## src/rtl/adder_char_pkg.sv

```systemverilog
// adder_char_pkg
//   Shared definitions for the adder energy-characterization traffic source:
//   default sizing constants, the injector FSM state type and the strided
//   Johnson (twisted-ring) step function used to generate operand patterns.
package adder_char_pkg;

    localparam int unsigned N_DEF       = 25;
    localparam int unsigned PAYLOAD_DEF = 20;
    localparam int unsigned GAP_DEF     = 7;
    localparam int unsigned NUM_PKT_DEF = 10;
    localparam int unsigned STRIDE_DEF  = 23;

    // Widest pattern word the step function handles (operand width up to 32).
    localparam int unsigned STEP_MAX_W  = 64;

    typedef enum logic [1:0] {
        ST_IDLE,
        ST_SEND,
        ST_GAP,
        ST_DONE
    } inj_state_e;

    // step(x) = {x[w-stride-1:0], ~x[w-1:w-stride]} on the low w bits.
    // Every call flips exactly 'stride' bits of the w-bit word. Bits at and
    // above w are returned as zero.
    function automatic logic [STEP_MAX_W-1:0] johnson_step(
        input logic [STEP_MAX_W-1:0] x,
        input int unsigned           w,
        input int unsigned           stride
    );
        logic [STEP_MAX_W-1:0] r;
        r = '0;
        for (int unsigned i = 0; i < STEP_MAX_W; i++) begin
            if (i < stride) begin
                r[i] = ~x[w - stride + i];
            end else if (i < w) begin
                r[i] = x[i - stride];
            end
        end
        return r;
    endfunction

endpackage

```

## src/rtl/johnson_stride_gen.sv

```systemverilog
// johnson_stride_gen
//   Pattern register for the flit injector. Holds a W-bit word that either
//   holds, reloads to step(0), or advances by one strided Johnson step.
// Ports:
//   clk              clock
//   rst              asynchronous active-high reset (pattern -> 0)
//   load_zero_step_i load step(0) (takes priority over advance_i)
//   advance_i        replace pattern with step(pattern)
//   pattern_o        current pattern word
module johnson_stride_gen
    import adder_char_pkg::*;
#(
    parameter int unsigned W      = 2 * N_DEF,
    parameter int unsigned STRIDE = STRIDE_DEF
) (
    input  logic         clk,
    input  logic         rst,
    input  logic         load_zero_step_i,
    input  logic         advance_i,
    output logic [W-1:0] pattern_o
);

    logic [W-1:0]          pattern_q;
    logic [W-1:0]          pattern_d;
    logic [STEP_MAX_W-1:0] step_in;

    always_comb begin
        step_in   = load_zero_step_i ? '0 : STEP_MAX_W'(pattern_q);
        pattern_d = pattern_q;
        if (load_zero_step_i || advance_i) begin
            pattern_d = W'(johnson_step(step_in, W, STRIDE));
        end
    end

    always_ff @(posedge clk or posedge rst) begin
        if (rst) begin
            pattern_q <= '0;
        end else begin
            pattern_q <= pattern_d;
        end
    end

    assign pattern_o = pattern_q;

endmodule

```

## src/rtl/adder_flit_injector.sv

```systemverilog
// adder_flit_injector
//   Packet/flit traffic source feeding the two operand buses of the
//   characterization adder. A run emits NUM_PKT packets of PAYLOAD flits with
//   GAP idle cycles between packets; each new flit inside a packet toggles
//   exactly STRIDE of the 2N operand bits, and every packet restarts at step(0).
// Ports:
//   clk, rst   clock, asynchronous active-high reset
//   start      run request, only honoured in IDLE
//   out_ready  downstream accepts the current flit
//   valid_out  input1/input2 carry a valid flit
//   input1     pattern[N-1:0]
//   input2     pattern[2N-1:N]
//   flit_cnt   flits transferred in the current packet
//   pkt_cnt    packets completed in this run
//   busy       high while sending or in a gap
//   done       one-cycle pulse at the end of a run
module adder_flit_injector
    import adder_char_pkg::*;
#(
    parameter int unsigned N       = N_DEF,
    parameter int unsigned PAYLOAD = PAYLOAD_DEF,
    parameter int unsigned GAP     = GAP_DEF,
    parameter int unsigned NUM_PKT = NUM_PKT_DEF,
    parameter int unsigned STRIDE  = STRIDE_DEF
) (
    input  logic                               clk,
    input  logic                               rst,
    input  logic                               start,
    input  logic                               out_ready,
    output logic                               valid_out,
    output logic [N-1:0]                       input1,
    output logic [N-1:0]                       input2,
    output logic [$clog2(PAYLOAD+1)-1:0]       flit_cnt,
    output logic [$clog2(NUM_PKT+1)-1:0]       pkt_cnt,
    output logic                               busy,
    output logic                               done
);

    localparam int unsigned W  = 2 * N;
    localparam int unsigned FW = $clog2(PAYLOAD + 1);
    localparam int unsigned PW = $clog2(NUM_PKT + 1);
    localparam int unsigned GW = (GAP > 1) ? $clog2(GAP) : 1;

    localparam logic [FW-1:0] LAST_FLIT = FW'(PAYLOAD - 1);
    localparam logic [PW-1:0] LAST_PKT  = PW'(NUM_PKT - 1);
    localparam logic [GW-1:0] LAST_GAP  = GW'((GAP > 0) ? GAP - 1 : 0);

    inj_state_e    state_q, state_d;
    logic [FW-1:0] flit_q, flit_d;
    logic [PW-1:0] pkt_q, pkt_d;
    logic [GW-1:0] gap_q, gap_d;
    logic          valid_q, valid_d;
    logic          busy_q, busy_d;
    logic          done_q, done_d;
    logic          load_zero_step;
    logic          advance;
    logic [W-1:0]  pattern;

    johnson_stride_gen #(
        .W      (W),
        .STRIDE (STRIDE)
    ) u_gen (
        .clk              (clk),
        .rst              (rst),
        .load_zero_step_i (load_zero_step),
        .advance_i        (advance),
        .pattern_o        (pattern)
    );

    always_comb begin
        state_d        = state_q;
        flit_d         = flit_q;
        pkt_d          = pkt_q;
        gap_d          = gap_q;
        load_zero_step = 1'b0;
        advance        = 1'b0;

        unique case (state_q)
            ST_IDLE: begin
                if (start) begin
                    load_zero_step = 1'b1;
                    flit_d         = '0;
                    pkt_d          = '0;
                    state_d        = ST_SEND;
                end
            end
            ST_SEND: begin
                if (out_ready) begin
                    if (flit_q == LAST_FLIT) begin
                        // Last flit leaves the pattern untouched so the gap
                        // (and the idle time after a run) has no toggling.
                        flit_d = '0;
                        pkt_d  = pkt_q + PW'(1);
                        if (pkt_q == LAST_PKT) begin
                            state_d = ST_DONE;
                        end else if (GAP == 0) begin
                            load_zero_step = 1'b1;
                        end else begin
                            gap_d   = '0;
                            state_d = ST_GAP;
                        end
                    end else begin
                        flit_d  = flit_q + FW'(1);
                        advance = 1'b1;
                    end
                end
            end
            ST_GAP: begin
                if (gap_q == LAST_GAP) begin
                    load_zero_step = 1'b1;
                    state_d        = ST_SEND;
                end else begin
                    gap_d = gap_q + GW'(1);
                end
            end
            ST_DONE: begin
                state_d = ST_IDLE;
            end
            default: begin
                state_d = ST_IDLE;
            end
        endcase

        // Status outputs are registered from the next state so that none of
        // them has a combinational path from out_ready.
        valid_d = (state_d == ST_SEND);
        busy_d  = (state_d == ST_SEND) || (state_d == ST_GAP);
        done_d  = (state_d == ST_DONE);
    end

    always_ff @(posedge clk or posedge rst) begin
        if (rst) begin
            state_q <= ST_IDLE;
            flit_q  <= '0;
            pkt_q   <= '0;
            gap_q   <= '0;
            valid_q <= 1'b0;
            busy_q  <= 1'b0;
            done_q  <= 1'b0;
        end else begin
            state_q <= state_d;
            flit_q  <= flit_d;
            pkt_q   <= pkt_d;
            gap_q   <= gap_d;
            valid_q <= valid_d;
            busy_q  <= busy_d;
            done_q  <= done_d;
        end
    end

    assign valid_out = valid_q;
    assign input1    = pattern[N-1:0];
    assign input2    = pattern[W-1:N];
    assign flit_cnt  = flit_q;
    assign pkt_cnt   = pkt_q;
    assign busy      = busy_q;
    assign done      = done_q;

endmodule

```

## config.mk

```make
export PLATFORM = asap7
export DESIGN_NAME = adder_flit_injector
export DESIGN_NICKNAME = d
export VERILOG_FILES = /design/src/rtl/adder_char_pkg.sv /design/src/rtl/johnson_stride_gen.sv /design/src/rtl/adder_flit_injector.sv
export SDC_FILE = /design/constraint.sdc
export NUM_CORES = 1
export LEC_CHECK = 0
export BUFFER_PORTS_ARGS = -buffer_cell BUFx2_ASAP7_75t_R
export CAP_MARGIN = 30
export CORE_MARGIN = 1
export CORE_UTILIZATION = 40
export CORNER = WC
export CTS_BUF_LIST = BUFx16f_ASAP7_75t_R
export CTS_CLUSTER_DIAMETER = 50
export CTS_CLUSTER_SIZE = 8
export DETAILED_ROUTE_END_ITERATION = 10
export GPL_ROUTABILITY_DRIVEN = 0
export HOLD_SLACK_MARGIN = 15.0
export PLACE_DENSITY_LB_ADDON = 0.2
export RECOVER_POWER = 100
export SYNTH_ARGS = -nofsm -noshare
export SYNTH_HDL_FRONTEND = slang
export SYNTH_SLANG_ARGS = --single-unit
```

## constraint.sdc

```tcl
# times in ps, capacitances in fF
create_clock -name clk -period 480 [get_ports clk]
set_clock_uncertainty 15 [all_clocks]
set_input_delay 24 -clock clk [delete_from_list [all_inputs] [get_ports clk]]
set_output_delay 24 -clock clk [all_outputs]
set_load 1 [all_outputs]
```

==> results of run 1 <==
==> sequential cells by signal, indices dropped and copies added, names as in the netlist <==
register         count
valid_out            1
gap_q                3
state_q              2
done                 1
u_gen.pattern_o     50
pkt_cnt              4
flit_cnt             5
busy                 1
==> tightest hold or removal path: stages <==
cell,delay (ps)
BUFx2,23
AND3x1,37
INVx1,15
OA21x2,25
==> area by class of cell <==
cell class | instances | area, µm²
fillers | 597 | 51.5
flip-flops and latches | 67 | 25.4
multi-input cells | 113 | 13.7
repair buffers | 77 | 5.80
inverters | 72 | 3.18
tie cells | 67 | 2.93
clock buffers | 9 | 2.89
well taps | 76 | 2.22
clock inverters | 7 | 0.350
==> where the power goes <==
group | internal (W) | total (W) | switching, W
sequential | 0.000217 | 0.000252 | 0.0000344
clock | 0.000103 | 0.000156 | 0.0000539
combinational | 0.000126 | 0.000272 | 0.000145
==> layer usage <==
layer | global-route usage (%) | routed length [µm] | vias up
M7 | 0 | 0 | -
M6 | 0 | 0 | 0
M5 | 2.77 | 29 | 0
M4 | 2.02 | 52 | 48
M3 | 13.3 | 426 | 143
M2 | 14.6 | 330 | 1667
M1 | - | - | 1098
==> timing repair <==
item / CTS / global route
resized for setup: 0 / 0
endpoints found under the hold margin: 26 / 0
hold buffers: 3 / 0
setup endpoints to repair: 0 / 0
==> cell families after synthesis <==
logic type	count (synthesis)	synth area share [%]
AND/OR/NAND/NOR	37	8.83
other	1	0.0981
flip-flops	67	57.0
XOR/XNOR	4	1.44
buffers and inverters	87	10.9
AO/OA/AOI/OAI	72	21.8
==> metrics by stage <==
step / worst slack, ps / utilization (%) / hold slack, ps / power (W) / std cells
global route: 19.0 / 52.3 / 27.4 / 0.000708 / 488
detailed placement: 43.4 / 49.8 / 46.6 / 0.000545 / 469
CTS: 40.6 / 53.0 / 24.0 / 0.000703 / 488
finish: 31.4 / 52.3 / 25.8 / 0.000680 / 488
global placement: 46.5 / 49.8 / 47.1 / 0.000543 / 469
floorplan: 73.0 / - / 41.8 / 0.000456 / 334
==> final timing paths <==
check	end	cells past startpoint	slack [ps]
setup / recovery	u_gen.pattern_o[3]$_DFFE_PP0P_	6	31
hold / removal	pkt_cnt[3]$_DFFE_PP0P_	4	26
setup reg to reg	u_gen.pattern_o[3]$_DFFE_PP0P_	6	31
hold reg to reg	u_gen.pattern_o[21]$_DFFE_PP0P_	1	72
max in group asynchronous	u_gen.pattern_o[32]$_DFFE_PP0P_	5	91
min in group asynchronous	valid_out$_DFF_PP0_	4	94
==> synthesized netlist by cell type (all sizes together) (3+ instances only) <==
cell type / count
DFFASRHQN: 67
OA211: 4
AND3: 5
XNOR2: 3
AO21: 7
NAND2: 4
OR4: 5
INV: 72
OAI21: 5
AND2: 8
BUF: 15
AND4: 5
AOI22: 23
AO22: 28
NOR2: 4
OR3: 3
==> results.sh, run 1 <==
export IMPL_status="complete, but fails checks"
export IMPL_violations="slew limit"
export IMPL_rsz0062_at_grt="false"
export IMPL_route_detailed_drc=0
export IMPL_worstPathMaxFanout=16
export IMPL_fp_dieH_um=12.6
export IMPL_min_delay_start="start"
export IMPL_clk_pin_slew_worst_paths_ps=14
export IMPL_max_cap_viol_count=0
export IMPL_synth_top_area_share_pct=57.0
export IMPL_yosysWarnings=1
export IMPL_cp_slowest_stage_delay_ps=127
export IMPL_postSynth_asyncResetShare_pct=100
export IMPL_cp_start_kind="flop"
export IMPL_p_leak_nw=493
export IMPL_cp_top_family="simple AND/OR/NAND/NOR gates"
export IMPL_clock_latency_ps=64
export IMPL_core_um2=108
export IMPL_drtAntennaViolNets=0
export IMPL_synth_cells=268
export IMPL_hold_viol=0
export IMPL_rr_startpoint="state_q[0]$_DFF_PP0_"
export IMPL_grt_usage_pct=6.66
export IMPL_ys_top_cells_by_area="DFFASRHQNx1 57%, AO22x2 9.2%, AOI22x1 7.5%, INVx1 6.6%, BUFx3 1.6%"
export IMPL_clockBufferDepth=2
export IMPL_path_buf_inv=2
export IMPL_endpoint_kind="flop"
export IMPL_fin_crit_ps=449
export IMPL_wl_per_cell_um=1.72
export IMPL_ys_seq_elements=67
export IMPL_cp_slowest_cell="DFFASRHQNx1"
export IMPL_drt_wl_total_um=840
export IMPL_finalSetupViolCount=0
export IMPL_worstPathRequired_ps=492
export IMPL_hpwl_um=623
export IMPL_layout_commonest_cell="INVx1"
export IMPL_min_path_type="primary input to flop"
export IMPL_start_util_pct=41.3
export IMPL_slew_viol_final=27
export IMPL_vias=2956
export IMPL_cp_startpoint="state_q[0]$_DFF_PP0_"
export IMPL_pwr_density_cell_nw_per_um2=12000
export IMPL_ys_flop_type="DFFASRHQNx1"
export IMPL_design_area_um2=56.5
export IMPL_final_cell_mix="74 x INVx1, 72 x BUFx2, 67 x DFFASRHQNx1, 67 x TIEHIx1, 23 x AOI22x1"
export IMPL_post_route_period_util_pct=93.5
export IMPL_die_width_um=12.6
export IMPL_worstSetupPathType="flop to flop"
export IMPL_yosysSeqAreaShare_pct=57.0
export IMPL_viasPerCell=6.06
export IMPL_synth_distinct_cells=32
export IMPL_drtIter0Drc=88
export IMPL_cts_sinks=67
export IMPL_arrival_ps=461
export IMPL_syn_area_um2=44.6
export IMPL_vdd_drop_max_uv=5100
export IMPL_path_cells="INVx2 > NAND2x1 > OR3x1 > AND2x4 > BUFx3 > AOI22x1"
export IMPL_dieArea_um2=158
export IMPL_max_slew_margin_pct=-7.97
export IMPL_post_route_cells_drive_above_1_share_pct=29.1
export IMPL_diodes=0
export IMPL_grt_pass1_vias=2833
export IMPL_grt_pass1_wl_mm=1.37
export IMPL_postCtsSetupRepairBufs=0
export IMPL_placed_cell_area_um2=53.8
export IMPL_yosysTopAreaCell="DFFASRHQNx1"
export IMPL_cts_max_level=3
export IMPL_pin_count=66
export IMPL_cts_tree="done"
export IMPL_overflow=0
export IMPL_area_delta_synth_final_pct=26.7
export IMPL_clockRootBuffer="BUFx16f"
export IMPL_cts_buffers=9
export IMPL_portBuffers=65
export IMPL_worst_pin_slew_ps=346
export IMPL_rows=38
export IMPL_drt_pass1_iterations=3
export IMPL_fin_tns_setup_ps=0
export IMPL_grt_max_degree=43
export IMPL_synth_avg_cell_area_um2=0.166
export IMPL_nets=411
export IMPL_fmax_mhz=2230
(Power assumes the default switching activity.)
==> run 2: changes to the inputs <==
--- a/config.mk
+++ b/config.mk
@@ -5,8 +5,8 @@
 export SDC_FILE = /design/constraint.sdc
 export NUM_CORES = 1
 export LEC_CHECK = 0
-export BUFFER_PORTS_ARGS = -buffer_cell BUFx2_ASAP7_75t_R
 export CAP_MARGIN = 30
+export CORE_ASPECT_RATIO = 1.2
 export CORE_MARGIN = 1
 export CORE_UTILIZATION = 40
 export CORNER = WC
@@ -14,9 +14,10 @@
 export CTS_CLUSTER_DIAMETER = 50
 export CTS_CLUSTER_SIZE = 8
 export DETAILED_ROUTE_END_ITERATION = 10
+export DONT_BUFFER_PORTS = 1
 export GPL_ROUTABILITY_DRIVEN = 0
 export HOLD_SLACK_MARGIN = 15.0
-export PLACE_DENSITY_LB_ADDON = 0.2
+export PLACE_DENSITY = 0.67
 export RECOVER_POWER = 100
 export SYNTH_ARGS = -nofsm -noshare
 export SYNTH_HDL_FRONTEND = slang
==> results.sh, run 2 (synthesis results as in run 1) <==
export IMPL_slew_viol_final=30
export IMPL_nets=351
export IMPL_cp_start_kind="flop"
export IMPL_layout_commonest_cell="INVx1"
export IMPL_clockBufferDepth=2
export IMPL_die_width_um=11.6
export IMPL_wl_per_cell_um=1.90
export IMPL_overflow=0
export IMPL_dp_cells=413
export IMPL_arrival_ps=461
export IMPL_violations="slew limit"
export IMPL_min_path_type="primary input to flop"
export IMPL_fp_dieH_um=13.6
export IMPL_drt_wl_total_um=829
export IMPL_rsz0062_at_grt="false"
export IMPL_cts_repair_resize_count=0
export IMPL_p_leak_nw=431
export IMPL_max_cap_viol_count=0
export IMPL_drtIter0Drc=65
export IMPL_cp_slowest_cell="DFFASRHQNx1"
export IMPL_final_cell_mix="71 x INVx1, 67 x DFFASRHQNx1, 67 x TIEHIx1"
export IMPL_clockRootBuffer="BUFx16f"
export IMPL_drtAntennaViolNets=0
export IMPL_post_route_period_util_pct=93.1
export IMPL_portBuffers=0
export IMPL_start_util_pct=41.1
export IMPL_clkPwrFrac_pct=25.9
export IMPL_finalSetupViolCount=0
export IMPL_n_fill_cell=554
export IMPL_grt_usage_pct=6.57
export IMPL_post_route_cells_drive_above_1_share_pct=18.2
export IMPL_clk_pin_slew_worst_paths_ps=15
export IMPL_pwr_density_cell_nw_per_um2=12000
export IMPL_combPwrFrac_pct=34.3
export IMPL_m4_length_um=106
export IMPL_worstSetupPathType="flop to flop"
export IMPL_vias=2779
export IMPL_p_seq_share_pct=39.8
export IMPL_power_switching_w=0.000227
export IMPL_hold_viol=0
export IMPL_postCtsSetupRepairBufs=0
export IMPL_endpoint_kind="flop"
export IMPL_wl_m3_um=416
export IMPL_cts_sinks=67
export IMPL_routed_top_layer="M5"
export IMPL_worst_pin_slew_ps=370
export IMPL_largest_register_ffs=50
export IMPL_swShare_pct=35.9
export IMPL_fmax_mhz=2240
export IMPL_cts_max_level=3
export IMPL_cp_slowest_stage_delay_ps=120
export IMPL_m2_length_um=271
export IMPL_placed_cell_area_um2=49.3
export IMPL_path_buf_inv=2
export IMPL_path_cells="INVx2 > NAND2x1 > OR3x1 > AND2x4 > BUFx2 > AO22x1"
export IMPL_grt_pass1_vias=2550
export IMPL_worstPathMaxFanout=12
export IMPL_fin_tns_setup_ps=0
export IMPL_cp_top_family="simple AND/OR/NAND/NOR gates"
export IMPL_diodes=0
export IMPL_cts_buffers=9
export IMPL_hpwl_um=611
export IMPL_route_detailed_drc=0
export IMPL_place_ws_ps=44.1
export IMPL_max_slew_margin_pct=-15.5
export IMPL_grt_pass1_wl_mm=1.29
export IMPL_rows=42
export IMPL_vdd_drop_max_uv=5000
export IMPL_fin_cells=436
export IMPL_grt_max_degree=34
export IMPL_power_internal_w=0.000404
export IMPL_dieArea_um2=158
export IMPL_viasPerCell=6.37
export IMPL_clock_latency_ps=65
export IMPL_core_um2=108
export IMPL_fin_crit_ps=447
export IMPL_drt_pass1_iterations=4
export IMPL_design_area_um2=52.6
export IMPL_pin_count=66
export IMPL_worstPathRequired_ps=495
export IMPL_status="complete, but fails checks"
export IMPL_utilization_pct=48.6
export IMPL_finalWorstSetupSlack_ps=33.3
export IMPL_cts_tree="done"
export IMPL_area_delta_synth_final_pct=18.1
run 2: layout make-up:
class                           instances  area, µm²  area share (%)
Clock buffer                            9       2.89            5.48
Clock inverter                          7      0.539            1.02
Inverter                               72       3.18            6.04
Multi-Input combinational cell        113       13.9            26.5
Sequential cell                        67       25.4            48.3
Tap cell                               84       2.45            4.65
Tie cell                               67       2.93            5.57
Timing Repair Buffer                   17       1.33            2.52
run 2: per-layer routing:
metal | global-route usage (%) | vias to the layer above
M1 | - | 978
M2 | 12.7 | 1578
M3 | 13.7 | 184
M4 | 4.01 | 39
M5 | 1.83 | 0
M6 | 0 | 0
M7 | 0 | -
run 2: power groups by stage:
stage / combinational, W / clock [W] / sequential (W)
finish: 0.000216 / 0.000164 / 0.000251
global route: 0.000232 / 0.000170 / 0.000255
CTS: 0.000236 / 0.000165 / 0.000252
detailed placement: 0.000234 / 0 / 0.000253
global placement: 0.000231 / 0 / 0.000253
floorplan: 0.000205 / 0 / 0.000251
run 2: tightest hold or removal path, stage by stage:
cell	delay (ps)
AO21x1	40
OA211x2	43
OAI21x1	14
run 2: path summary, 6_finish.rpt:
path / slack, ps / depth (start not counted) / to / start
worst max-delay path: 33 / 6 / u_gen.pattern_o[38]$_DFFE_PP0P_ / state_q[0]$_DFF_PP0_
worst min-delay path: 21 / 3 / flit_cnt[1]$_DFFE_PP0P_ / out_ready
worst max register to register: 33 / 6 / u_gen.pattern_o[38]$_DFFE_PP0P_ / state_q[0]$_DFF_PP0_
worst min register to register: 72 / 1 / u_gen.pattern_o[17]$_DFFE_PP0P_ / u_gen.pattern_o[17]$_DFFE_PP0P_
max in group asynchronous: 132 / 5 / u_gen.pattern_o[21]$_DFFE_PP0P_ / rst
min in group asynchronous: 100 / 4 / pkt_cnt[0]$_DFFE_PP0P_ / rst
run 2: metrics by stage:
step / total power, W / hold WS (ps)
floorplan: 0.000456 / 41.8
global placement: 0.000484 / 43.0
detailed placement: 0.000487 / 43.8
CTS: 0.000653 / 16.1
global route: 0.000657 / 18.5
finish: 0.000631 / 21.4
run 2: timing repair:
| item | CTS | global route |
|---|---|---|
| endpoints found under the hold margin | 63 | 0 |
| hold buffers | 7 | 0 |
| setup endpoints to repair | 0 | 0 |
